--- src/rtl/univ_shift_reg.sv ---
// Universal WIDTH-bit register: hold/load/clear/set, single-step shift/rotate,
// and multi-cycle shift/rotate by a programmable count with busy/done handshake.
module univ_shift_reg #(
    parameter int unsigned      WIDTH   = 8,
    parameter int unsigned      CNT_W   = 4,
    parameter logic [WIDTH-1:0] RST_VAL = '0
) (
    input  logic             clk,
    input  logic             rst,
    input  logic [2:0]       mode,
    input  logic             start,
    input  logic             abort,
    input  logic [CNT_W-1:0] shamt,
    input  logic [WIDTH-1:0] d,
    input  logic             sin_l,
    input  logic             sin_r,
    output logic [WIDTH-1:0] q,
    output logic [WIDTH-1:0] qbar,
    output logic             sout_l,
    output logic             sout_r,
    output logic             busy,
    output logic             done
);

    typedef enum logic [2:0] {
        M_HOLD = 3'd0,
        M_LOAD = 3'd1,
        M_SHL  = 3'd2,
        M_SHR  = 3'd3,
        M_ROTL = 3'd4,
        M_ROTR = 3'd5,
        M_CLR  = 3'd6,
        M_SET  = 3'd7
    } mode_t;

    typedef enum logic {
        S_IDLE = 1'b0,
        S_RUN  = 1'b1
    } state_t;

    state_t             r_state, w_state_nx;
    mode_t              r_op, w_op_nx;
    logic [WIDTH-1:0]   r_q, w_q_nx;
    logic [CNT_W-1:0]   r_cnt, w_cnt_nx;
    logic               r_busy, w_busy_nx;
    logic               r_done, w_done_nx;

    mode_t              w_mode;
    logic               w_multi;

    assign w_mode  = mode_t'(mode);
    assign w_multi = (w_mode == M_SHL) || (w_mode == M_SHR) ||
                     (w_mode == M_ROTL) || (w_mode == M_ROTR);

    function automatic logic [WIDTH-1:0] f_apply(
        input mode_t            op,
        input logic [WIDTH-1:0] cur,
        input logic [WIDTH-1:0] din,
        input logic             sl,
        input logic             sr
    );
        case (op)
            M_LOAD:  f_apply = din;
            M_SHL:   f_apply = {cur[WIDTH-2:0], sl};
            M_SHR:   f_apply = {sr, cur[WIDTH-1:1]};
            M_ROTL:  f_apply = {cur[WIDTH-2:0], cur[WIDTH-1]};
            M_ROTR:  f_apply = {cur[0], cur[WIDTH-1:1]};
            M_CLR:   f_apply = '0;
            M_SET:   f_apply = '1;
            default: f_apply = cur;
        endcase
    endfunction

    always_ff @(posedge clk or posedge rst) begin
        if (rst) begin
            r_state <= S_IDLE;
            r_op    <= M_HOLD;
            r_q     <= RST_VAL;
            r_cnt   <= '0;
            r_busy  <= 1'b0;
            r_done  <= 1'b0;
        end else begin
            r_state <= w_state_nx;
            r_op    <= w_op_nx;
            r_q     <= w_q_nx;
            r_cnt   <= w_cnt_nx;
            r_busy  <= w_busy_nx;
            r_done  <= w_done_nx;
        end
    end

    // busy mirrors the next state so it is high exactly while RUN is occupied
    always_comb begin
        w_state_nx = r_state;
        w_op_nx    = r_op;
        w_q_nx     = r_q;
        w_cnt_nx   = r_cnt;
        w_busy_nx  = 1'b0;
        w_done_nx  = 1'b0;
        case (r_state)
            S_IDLE: begin
                if (start && w_multi) begin
                    if (shamt != '0) begin
                        w_op_nx    = w_mode;
                        w_cnt_nx   = shamt;
                        w_state_nx = S_RUN;
                        w_busy_nx  = 1'b1;
                    end else begin
                        w_done_nx  = 1'b1;
                    end
                end else begin
                    w_q_nx = f_apply(w_mode, r_q, d, sin_l, sin_r);
                end
            end
            S_RUN: begin
                if (abort) begin
                    w_state_nx = S_IDLE;
                    w_cnt_nx   = '0;
                end else begin
                    w_q_nx   = f_apply(r_op, r_q, d, sin_l, sin_r);
                    w_cnt_nx = r_cnt - CNT_W'(1);
                    if (r_cnt == CNT_W'(1)) begin
                        w_state_nx = S_IDLE;
                        w_done_nx  = 1'b1;
                    end else begin
                        w_busy_nx  = 1'b1;
                    end
                end
            end
            default: begin
                w_state_nx = S_IDLE;
            end
        endcase
    end

    assign q      = r_q;
    assign qbar   = ~r_q;
    assign sout_l = r_q[WIDTH-1];
    assign sout_r = r_q[0];
    assign busy   = r_busy;
    assign done   = r_done;

endmodule

--- config.mk ---
export PLATFORM = asap7
export DESIGN_NAME = univ_shift_reg
export DESIGN_NICKNAME = d
export VERILOG_FILES = /design/src/rtl/univ_shift_reg.sv
export SDC_FILE = /design/constraint.sdc
export NUM_CORES = 1
export LEC_CHECK = 0
export BUFFER_PORTS_ARGS = -buffer_cell BUFx2_ASAP7_75t_R
export CORE_MARGIN = 1.2
export CORE_UTILIZATION = 40
export CORNER = TC
export DETAILED_ROUTE_END_ITERATION = 8
export GPL_ROUTABILITY_DRIVEN = 0
export PLACE_DENSITY = 0.66
export SKIP_LAST_GASP = 1
export SLEW_MARGIN = 5
export SYNTH_ARGS = -nofsm -noshare
export SYNTH_HDL_FRONTEND = slang
export SYNTH_SLANG_ARGS = --single-unit
export TNS_END_PERCENT = 30
--- constraint.sdc ---
# times in ps, capacitances in fF
create_clock -name clk -period 230 [get_ports clk]
set_input_delay 0 -clock clk [delete_from_list [all_inputs] [get_ports clk]]
set_output_delay 0 -clock clk [all_outputs]
set_load 0.5 [all_outputs]
== After elaboration in Yosys (flattened, before gate mapping) ==
Index checks and enable logic that the tools add are counted.

* Logic and storage cells: 56
* Flip-flop bits (word level): 17

* Bitwise gates (word level): 2
* Mux-type cells: 19
* Reductions and logical operators: 8
* Equality and inequality tests: 21
* Add/subtract/negate cells: 1

{| class="wikitable"
|+ Operators by type and width
! kind !! number
|-
| one-hot mux 8 bit (7 select lines) || 2
|-
| == test 3 bit (second input constant) || 8
|-
| two-way mux 8 bit || 2
|-
| one-hot mux 8 bit (2 select lines) || 1
|-
| == test 3 x 2 -> 1 bit (second input constant) || 4
|-
| two-way mux 4 bit || 3
|-
| two-way mux 1 bit || 8
|-
| != test 2 bit (second input constant) || 4
|-
| != test 8 x 1 -> 1 bit (second input constant) || 1
|-
| != test 8 x 5 -> 1 bit (second input constant) || 1
|-
| NOT 8 bit || 1
|-
| one-hot mux 4 bit (2 select lines) || 1
|-
| == test 3 x 1 -> 1 bit (second input constant) || 2
|-
| == test 4 x 1 -> 1 bit (second input constant) || 1
|-
| one-hot mux 1 bit (2 select lines) || 2
|-
| AND reduction 4 bit || 1
|-
| nonzero test 4 bit || 1
|-
| subtractor 4 x 1 -> 4 bit (second input constant) || 1
|-
| logical OR 1 bit || 3
|-
| AND reduction 3 bit || 1
|-
| AND reduction 2 bit || 1
|-
| logical AND 1 bit || 1
|-
| NOT 1 bit || 1
|}

== Longest topological paths before layout ==
Gate-level depths: netlist (run 1).

* Depth after elaboration: 7
* Depth in mapped cells: 8
* Mapped depth without buffers: 5

== Least setup slack after synthesis (run 1) ==
Ideal clock, no wire load.

* Path type: register to register
* Start: register r_op[2]
* End: register r_q[7], in the netlist q[7]
* Stages on the path, launching flop included: 6
* Data arrival time: 206.5 ps
* Data required time: 201.9 ps
* Setup slack: -4.5 ps
* Cells stage by stage: DFFASRHQNx1 > BUFx3 > XNOR2x2 > OR3x1 > OA211x2 > OAI22x1

* Longest elaborated chain between the ends: 4
* Elaborated cells between the ends (all ways): 12
* Those cells by class: eq/ne (8); mux (3); reduce/logical (1)

{| class="wikitable"
|+ Ends and longest elaborated chain
! element !! RTL line !! text
|-
| from (decl) || 42 || <nowiki>mode_t r_op, w_op_nx;</nowiki>
|-
| from (signal assigned) || 84 || <nowiki>r_op <= w_op_nx;</nowiki>
|-
| == test 3 bit, or another cell as far along || 62 || <nowiki>case (op)</nowiki>
|-
| one-hot mux 8 bit (7 select lines) || 62 ||
|-
| two-way mux 8 bit || 116 || <nowiki>if (abort) begin</nowiki>
|-
| one-hot mux 8 bit (2 select lines) || 100 || <nowiki>case (r_state)</nowiki>
|-
| to (signal assigned) || 85 || <nowiki>r_q <= w_q_nx;</nowiki>
|-
| to (decl) || 43 || <nowiki>logic [WIDTH-1:0] r_q, w_q_nx;</nowiki>
|}

Parallel ways exist; a longest one is shown, timed or not. The select of a mux whose other input is x is not followed.
A chain may end at the register's enable or synchronous reset.

== Worst setup path in the final report (run 1) ==
* Start: register r_op[1]
* End: register r_q[2], in the netlist q[2]

The elaborated chain is that of the path after synthesis.

==> results of run 1 <==
[through the flow]
step                setup TNS [ps]  total power, mW  instance area (um2)
floorplan                    -4.21            0.493                 23.7
global placement             -35.6            0.626                 28.6
detailed placement           -46.8            0.627                 28.6
CTS                          -56.9            0.679                 29.8
global route                  -123            0.709                 29.9
finish                       -68.8            0.677                 29.9
[area by class of cell]
type | count | area (um2) | share of cell area, %
Sequential cell | 17 | 6.44 | 21.5
Inverter | 23 | 1.02 | 3.41
Tap cell | 54 | 1.57 | 5.26
Tie cell | 17 | 0.744 | 2.49
Multi-Input combinational cell | 127 | 13.4 | 44.7
Timing Repair Buffer | 78 | 6.47 | 21.6
Clock buffer | 4 | 0.292 | 0.975
[kinds of logic after synthesis]
| kind of cell | after synthesis |
|---|---|
| compound gates | 70 |
| other cells | 1 |
| flops | 17 |
| simple gates | 55 |
| buf+inv | 39 |
| xor+xnor | 2 |
[layout by cell type (no fill, tap or decap), types with 2 or more instances in the layout]
| cell type | instances |
|---|---|
| OR2x2_ASAP7_75t_R | 4 |
| INVx1_ASAP7_75t_R | 22 |
| BUFx2_ASAP7_75t_R | 56 |
| TIEHIx1_ASAP7_75t_R | 17 |
| AO221x1_ASAP7_75t_R | 2 |
| OR3x1_ASAP7_75t_R | 13 |
| AND3x1_ASAP7_75t_R | 3 |
| AO21x1_ASAP7_75t_R | 10 |
| AOI21x1_ASAP7_75t_R | 7 |
| DFFASRHQNx1_ASAP7_75t_R | 17 |
| OAI21x1_ASAP7_75t_R | 6 |
| AO32x1_ASAP7_75t_R | 5 |
| AND2x2_ASAP7_75t_R | 4 |
| OAI22x1_ASAP7_75t_R | 4 |
| AO21x2_ASAP7_75t_R | 7 |
| AND4x1_ASAP7_75t_R | 2 |
| NOR2x1_ASAP7_75t_R | 15 |
| BUFx6f_ASAP7_75t_R | 7 |
| OA211x2_ASAP7_75t_R | 8 |
| OA21x2_ASAP7_75t_R | 14 |
| BUFx3_ASAP7_75t_R | 19 |
| AO22x1_ASAP7_75t_R | 4 |
| NAND2x1_ASAP7_75t_R | 10 |
[worst max-delay path: stages (launching register included)]
cell and delay, ps:
DFFASRHQNx1_ASAP7_75t_R 68, BUFx3_ASAP7_75t_R 26, AND3x1_ASAP7_75t_R 26, INVx1_ASAP7_75t_R 9, AO32x1_ASAP7_75t_R 38, BUFx6f_ASAP7_75t_R 27, NOR2x1_ASAP7_75t_R 12, AO21x2_ASAP7_75t_R 17
[flip-flops by register name (all words and copies together), names as in the netlist]
signal / cells
busy: 1
done: 1
q: 8
r_cnt: 4
r_op: 3
[metal layers]
metal	vias to the layer above	global-route usage, %	routed length (um)
M5	0	2.72	28
M3	136	12.2	234
M2	1073	16.5	209
M4	29	1.55	55
M1	784	-	-
M7	-	0	0
M6	0	0	0
[power by group]
group | switching, mW | total, mW | internal [mW]
clock | 0.0281 | 0.0458 | 0.0178
combinational | 0.206 | 0.454 | 0.248
sequential | 0.0413 | 0.178 | 0.137
total | 0.275 | 0.677 | 0.402
[worst paths after layout]
check,endpoint
worst min-delay path,q[6]
worst max-delay path,q[2]
worst min register to register,q[0]
min in group clk,q[5]
max in group asynchronous,r_cnt[3]
worst max register to register,q[2]
[timing repair]
| action | CTS | global route |
|---|---|---|
| pin swaps | 2 | 0 |
| hold endpoints to repair | 25 | 2 |
| resized for setup | 2 | 0 |
| endpoints found under the setup margin | 6 | 8 |
| hold buffers | 10 | 2 |
| setup buffers | 1 | 0 |
==> results.txt, run 1 <==
----------------------------------------------------
[Status]
  Run status ... finished, violations left
  Violated checks ... negative setup slack

[Clock tree]
  H-tree depth ... 1
  TritonCTS clock tree ... done
  Root Buffer Master ... BUFx2_ASAP7_75t_R
  Skew-Pair Late Insertion Delay ... between 40 and 50 ps
  TritonCTS Buffers ... 3
  CTS max path bufs ... 2
  Count of clock tree sinks ... 17
  Clock slew at the register clock pins of the worst setup and hold paths ... roughly 32 ps

[Routing]
  Detailed-route vias per instance ... around 6.3
  Post-DR wirelength/cell ... 1.65 um
  Antenna violation net count after detailed routing ... 0
  Vias after detailed routing ... ~2000
  Starting DRC count in detailed routing ... 40
  DRC Markers ... 0
  Number of optimization iterations in the first detailed-route pass ... 2
  Aggregate routed wire length ... 528 um

[STA]
  Minimum period implied by the final worst setup slack ... approximately 240 ps
  Tightest Pin Transition ... 144 ps
  Number of hold violations in the final report ... 0
  Final cycle utilization of the critical path ... 105%
  Worst max-slew margin expressed relative to the limit ... between 50% and 60%
  Clock Skew ... a little under 5 ps
  Unrepaired setup endpoints after global routing ... yes
  Achievable frequency ... between 4 and 5 GHz
  Setup slack after layout ... -11.8 ps
  Worst Hold Margin ... 0.988 ps
  Setup-violating endpoint count in the final report ... 8
  Final Max Slew Viols ... 0

[Placement]
  DPL Wire Length ... roughly 430 um
  Cell Count Post-Placement ... between 300 and 400
  Pre-CTS setup slack ... -10.3 ps
  Input/output buffers ... 40

[Yosys]
  Xor-xnor portion of the synthesized cell area ... between 1 and 1.5%
  Leading cell types by count after synthesis ... INVx1_ASAP7_75t_R, DFFASRHQNx1_ASAP7_75t_R, NOR2x1_ASAP7_75t_R, OA21x2_ASAP7_75t_R, OR3x1_ASAP7_75t_R
  Sequential fraction of the synthesis area ... between 20 and 30%
  Post-synthesis register bit count ... 17
  Simple-gate share of the synthesized area ... between 20 and 25%
  Synthesized-area fraction occupied by ao, oa, aoi and oai cells ... approximately a third
  Post-synth design cell area ... between 20 and 25 um2
  Main combinational cell family by area after synthesis ... compound AO/OA/AOI/OAI gates
  Library cell with the highest instance count after synthesis ... INVx1_ASAP7_75t_R
  Synth top area cells ... DFFASRHQNx1_ASAP7_75t_R, OA21x2_ASAP7_75t_R, NOR2x1_ASAP7_75t_R
  Most used flip-flop cell after synthesis ... DFFASRHQNx1_ASAP7_75t_R
  Adder-cell area share of the yosys netlist ... 0%
  Area fraction of the dominant cell type after synthesis ... 28.2%
  Library cells used by synthesis ... 34
  Number of instances in the synthesized netlist ... around 180
  Ys Warns ... 1
  Syn Area/Cell ... ~0.12 um2
  Post-synth ARST share ... between 90% and 100%
  Cell accounting for the most synthesized area ... DFFASRHQNx1_ASAP7_75t_R

[Setup path]
  Startpoint-to-endpoint class of the critical path ... reg -> reg
  Startpoint of the most critical setup path ... r_op[1]
  Setup crit start kind ... flop
  Critical R2R Launch ... r_op[1]
  WP data arrival ... between 200 and 300 ps
  Minimum setup slack among reg-to-reg paths ... -12 ps
  Worst setup EP type ... flop
  Required time of the critical path ... 258 ps
  Max Fanout on Critical Path ... 12
  Depth of the worst register-to-register path ... 7

[Finish]
  Number of inserted filler cells in the final layout ... 335
  Number of standard cells in the final layout excluding fillers ... 320
  Post-synthesis to final-layout area growth ... 30.8%
  Post-Route Utilization ... 54.7%
  Antenna cells ... 0
  Final net count ... around 290
  Layout cell share with drive strength beyond 1 ... a little under half

[Die]
  Total number of placement rows ... 27
  Die Height ... approximately 10 um
  Initial core utilization ... approximately two fifths
  Standard cell core area ... around 55 um2
  Horizontal die dimension ... 9.96 um
  I/O pins ... 41
  Floorplan die area ... 99.2 um2

[GRT]
  GRT Overall Usage ... roughly 6.7%
  Via count of the first global-routing pass ... 1809
  Pin count of the biggest net entering global routing ... 18
  Wire length of the first global-routing pass ... 858 um
  Grt ovf ... 0

[Power]
  Peak supply drop ... approximately 0.0044 V
  Leak ... 21.2 nW
  Pwr/cell area ... 22600 mW/mm2

[Min path]
  Tightest Hold Check Type ... in -> async

[Job]
  Number of max-capacitance violations reported ... 0

----------------------------------------------------
(Power assumes the default switching activity.)
==> run 2, diff against run 1 <==
- CORE_ASPECT_RATIO: not set -> 1.4
==> results.txt, run 2 (synthesis gave the netlist of run 1 again) <==
----------------------------------------------------
[Setup path]
  Setup crit start kind ... flop
  WP data arrival ... between 200 and 300 ps
  Required time of the critical path ... about 260 ps
  Startpoint-to-endpoint class of the critical path ... reg -> reg
  Worst setup EP type ... flop
  Max Fanout on Critical Path ... 8
  Minimum setup slack among reg-to-reg paths ... -8 ps

[Status]
  Violated checks ... negative setup slack
  Run status ... finished, violations left

[Clock tree]
  Root Buffer Master ... BUFx2_ASAP7_75t_R
  TritonCTS clock tree ... done
  CTS max path bufs ... 2
  H-tree depth ... 1
  Post-cts gate resize count ... 0
  Count of clock tree sinks ... 17
  Clock slew at the register clock pins of the worst setup and hold paths ... about 35 ps
  Skew-Pair Late Insertion Delay ... 47 ps
  TritonCTS Buffers ... 3

[STA]
  Final setup TNS ... -48.7 ps
  Minimum period implied by the final worst setup slack ... 238 ps
  Number of hold violations in the final report ... 0
  Worst max-slew margin expressed relative to the limit ... 51.9%
  Worst Hold Margin ... between 0.15 and 0.2 ps
  Final Max Slew Viols ... 0
  Setup-violating endpoint count in the final report ... 8
  Unrepaired setup endpoints after global routing ... yes
  Tightest Pin Transition ... 154 ps
  Final cycle utilization of the critical path ... 103%
  Achievable frequency ... about 4.2 GHz
  Clock Skew ... about 3.9 ps
  Setup slack after layout ... -7.74 ps

[Finish]
  Layout cell share with drive strength beyond 1 ... a little under half
  Finished Cell Area ... 30.3 um2
  Commonest non-fill, non-tap cells in the layout ... BUFx2_ASAP7_75t_R, INVx1_ASAP7_75t_R, BUFx3_ASAP7_75t_R
  Most common cell after layout, fill and taps aside ... BUFx2_ASAP7_75t_R
  Post-synthesis to final-layout area growth ... 32.5%
  Flip-flop count of the largest register after layout ... 8
  Post-Route Utilization ... 55.5%
  Number of standard cells in the final layout excluding fillers ... 333
  Antenna cells ... 0
  Final net count ... 291

[GRT]
  M3 Resource Use GR ... 16.1%
  M2 Track Usage GR ... 13.2%
  M4 layer usage reported by global route ... approximately 1.9%
  Pin count of the biggest net entering global routing ... 18
  Grt ovf ... 0
  Layer with the highest usage after global routing ... M3
  GRT Overall Usage ... 6.90%
  Via count of the first global-routing pass ... 1921
  Wire length of the first global-routing pass ... 874 um

[Min path]
  Tightest Hold Check Type ... in -> async

[Routing]
  Number of optimization iterations in the first detailed-route pass ... 2
  Aggregate routed wire length ... 555 um
  Detailed-route vias per instance ... between 6 and 7
  Starting DRC count in detailed routing ... between 50 and 60
  Antenna violation net count after detailed routing ... 0
  Post-DR wirelength/cell ... about 1.7 um
  DRC Markers ... 0
  Vias after detailed routing ... about 2000

[Power]
  Sequential group share of total power ... a little over a quarter
  Psw ... between 0.2 and 0.3 mW
  Pwr/cell area ... around 23000 mW/mm2
  Peak supply drop ... about 0.0039 V
  Internal power consumption ... 0.408 mW
  Gate power share ... 64.6%
  Clock group share of total power ... between 9 and 10%
  Total chip power ... around 0.68 mW
  Net switching fraction of the power ... about 40%
  Leak ... ~21 nW

[Die]
  Die Height ... 11.3 um
  Floorplan die area ... roughly 100 um2
  I/O pins ... between 40 and 50
  Total number of placement rows ... 32
  Initial core utilization ... 41.9%
  Standard cell core area ... roughly 55 um2
  Horizontal die dimension ... ~9 um

[Placement]
  Input/output buffers ... 40
  DPL Wire Length ... 432 um
  Pre-CTS setup slack ... -8.73 ps
  Cell Count Post-Placement ... approximately 310
  Cell area after placement ... about 29 um2

[Job]
  Number of max-capacitance violations reported ... 0

----------------------------------------------------
-- run 2: cell count changes in the layout (fill, tap and decap cells not counted) --
cell | before | now
BUFx10_ASAP7_75t_R | 0 | 1
BUFx2_ASAP7_75t_R | 56 | 59
BUFx3_ASAP7_75t_R | 19 | 22
BUFx6f_ASAP7_75t_R | 7 | 3
-- run 2: power groups by stage --
stage	logic (mW)	clock network, mW	registers [mW]
floorplan	0.303	0	0.190
global placement	0.431	0	0.181
detailed placement	0.432	0	0.181
CTS	0.438	0.0632	0.179
global route	0.463	0.0658	0.183
finish	0.440	0.0629	0.179
-- run 2: worst max-delay path, cell delays in order, from the launching register on --
cell,delay (ps)
DFFASRHQNx1_ASAP7_75t_R,82
BUFx3_ASAP7_75t_R,36
NAND2x1_ASAP7_75t_R,16
OA21x2_ASAP7_75t_R,34
OA211x2_ASAP7_75t_R,32
AO21x2_ASAP7_75t_R,21
-- run 2: per-layer routing --
metal	routed length [um]	share of wire, %	up-vias
M1	-	-	790
M6	0	0	0
M5	15	2.7	0
M3	305	55	96
M7	0	0	-
M4	42	7.6	17
M2	192	35	1106
-- run 2: final cells by class --
cell class / count / area, um2
Inverter: 23 / 1.02
Tap cell: 64 / 1.87
Timing Repair Buffer: 81 / 6.44
Fill cell: 325 / 24.3
Sequential cell: 17 / 6.44
Clock buffer: 4 / 0.423
Multi-Input combinational cell: 127 / 13.4
Tie cell: 17 / 0.744
-- run 2: what timing repair did --
action | CTS | global route
endpoints found under the setup margin | 8 | 8
hold buffers | 16 | 0
endpoints found under the hold margin | 30 | 0
pin swaps | 3 | 0
gates cloned | 0 | 0
setup buffers | 0 | 2
-- run 2: worst paths after layout --
kind | from | end | cells after the start
setup / recovery | r_op[2] | q[3] | 5
hold / removal | rst | r_cnt[0] | 3
setup reg to reg | r_op[2] | q[3] | 5
hold reg to reg | q[0] | q[0] | 2
max in group asynchronous | rst | q[0] | 3
min in group clk | d[1] | q[1] | 3
==> run 3, diff against run 2 <==
- PLACE_DENSITY: 0.66 -> 0.74
- clock period: 230 -> 250 ps (I/O delays scaled with it)
==> results.txt, run 3 (synthesis gave the netlist of run 1 again) <==
----------------------------------------------------
[Power]
  Pwr/cell area ... between 20000 and 25000 mW/mm2
  Peak supply drop ... ~0.0037 V
  Leak ... about 20 nW
  Total chip power ... approximately 0.61 mW

[Routing]
  Antenna violation net count after detailed routing ... 0
  Vias after detailed routing ... about 2000
  Aggregate routed wire length ... roughly 560 um
  Starting DRC count in detailed routing ... 18
  DRC Markers ... 0
  Detailed-route vias per instance ... just over 6
  Number of optimization iterations in the first detailed-route pass ... 3
  Wire length on M3 ... between 300 and 400 um
  WL M2 ... ~180 um
  Post-DR wirelength/cell ... around 1.7 um
  Total M4 wirelength after detailed routing ... approximately 43 um

[STA]
  Final setup TNS ... 0 ps
  Unrepaired setup endpoints after global routing ... yes
  Worst Hold Margin ... approximately 1.9 ps
  Setup slack after layout ... roughly 5.3 ps
  Number of hold violations in the final report ... 0
  Final cycle utilization of the critical path ... a little over nine tenths
  Tightest Pin Transition ... about 150 ps
  Clock Skew ... approximately 3.7 ps
  Final Max Slew Viols ... 0
  Worst max-slew margin expressed relative to the limit ... 53.2%
  Achievable frequency ... 4.09 GHz
  Minimum period implied by the final worst setup slack ... 245 ps
  Setup-violating endpoint count in the final report ... 0

[Clock tree]
  Count of clock tree sinks ... 17
  Root Buffer Master ... BUFx2_ASAP7_75t_R
  TritonCTS clock tree ... done
  Clock slew at the register clock pins of the worst setup and hold paths ... approximately 31 ps
  CTS max path bufs ... 2
  Skew-Pair Late Insertion Delay ... 46 ps
  H-tree depth ... 1
  TritonCTS Buffers ... 3

[Placement]
  DPL Wire Length ... approximately 450 um
  Cell Count Post-Placement ... 306
  Pre-CTS setup slack ... roughly 7.9 ps
  Cell area after placement ... ~28 um2
  Input/output buffers ... 40

[Die]
  Die Height ... approximately 11 um
  I/O pins ... 41
  Floorplan die area ... 99.8 um2
  Total number of placement rows ... 32
  Initial core utilization ... between 40% and 50%
  Standard cell core area ... around 55 um2
  Horizontal die dimension ... roughly 8.8 um

[Finish]
  Number of standard cells in the final layout excluding fillers ... 327
  Post-synthesis to final-layout area growth ... 29.7%
  Most common cell after layout, fill and taps aside ... BUFx2_ASAP7_75t_R
  Antenna cells ... 0
  Flip-flop count of the largest register after layout ... 8
  Final net count ... roughly 290
  Finished Cell Area ... just under 30 um2
  Commonest non-fill, non-tap cells in the layout ... BUFx2_ASAP7_75t_R, INVx1_ASAP7_75t_R, BUFx3_ASAP7_75t_R
  Layout cell share with drive strength beyond 1 ... between 40% and 50%
  Post-Route Utilization ... about 54%

[GRT]
  GRT Overall Usage ... a little over 7%
  Wire length of the first global-routing pass ... 883 um
  Pin count of the biggest net entering global routing ... 18
  Grt ovf ... 0
  Via count of the first global-routing pass ... 1884

[Setup path]
  Worst setup EP type ... flop
  Required time of the critical path ... 281 ps
  Max Fanout on Critical Path ... 9
  Startpoint-to-endpoint class of the critical path ... reg -> reg
  WP data arrival ... 275 ps
  Depth of the worst register-to-register path ... 5
  Setup crit start kind ... flop

[Min path]
  Tightest Hold Check Type ... in -> async

[Job]
  Number of max-capacitance violations reported ... 0

[Status]
  Run status ... finished, final reports clean

----------------------------------------------------
-- run 3: critical path, stage by stage (launching register included) --
cell and delay [ps]:
DFFASRHQNx1_ASAP7_75t_R 86, OR2x2_ASAP7_75t_R 51, NAND2x1_ASAP7_75t_R 17, AO221x1_ASAP7_75t_R 28, OA211x2_ASAP7_75t_R 26, AO21x2_ASAP7_75t_R 20
-- run 3: worst paths after layout --
check                         from  endpoint  slack (ps)
max in group asynchronous      rst  r_cnt[2]         220
min reg2reg                   q[7]      q[7]          77
max reg2reg                r_op[2]      q[1]           5
min in group clk              d[5]      q[5]           3
min                            rst      q[2]           2
max                        r_op[2]      q[1]           5
-- run 3: where the power goes --
part           internal (mW)  switching, mW  total (mW)
Combinational          0.208          0.182       0.390
Sequential             0.126         0.0425       0.168
Clock                 0.0291         0.0266      0.0556
Total                  0.363          0.251       0.614
-- run 3: final cells by class --
| cell class | count | area [um2] |
|---|---|---|
| Sequential cell | 17 | 6.44 |
| Tie cell | 17 | 0.744 |
| Timing Repair Buffer | 75 | 5.80 |
| Fill cell | 306 | 24.9 |
| Inverter | 23 | 1.02 |
| Clock buffer | 4 | 0.423 |
| Tap cell | 64 | 1.87 |
| Multi-Input combinational cell | 127 | 13.4 |
-- run 3: repair_timing --
action | in CTS | in global routing
hold endpoints to repair | 26 | 4
hold buffers | 12 | 4
gates resized for setup | 0 | 0
setup buffers | 0 | 1
endpoints found under the setup margin | 0 | 4
-- run 3: routing by layer --
metal,GRT usage (%),share of wire (%)
M2,13.0,32
M4,1.57,7.7
M5,2.60,3.4
M7,0,0
M6,0,0
M3,16.8,57
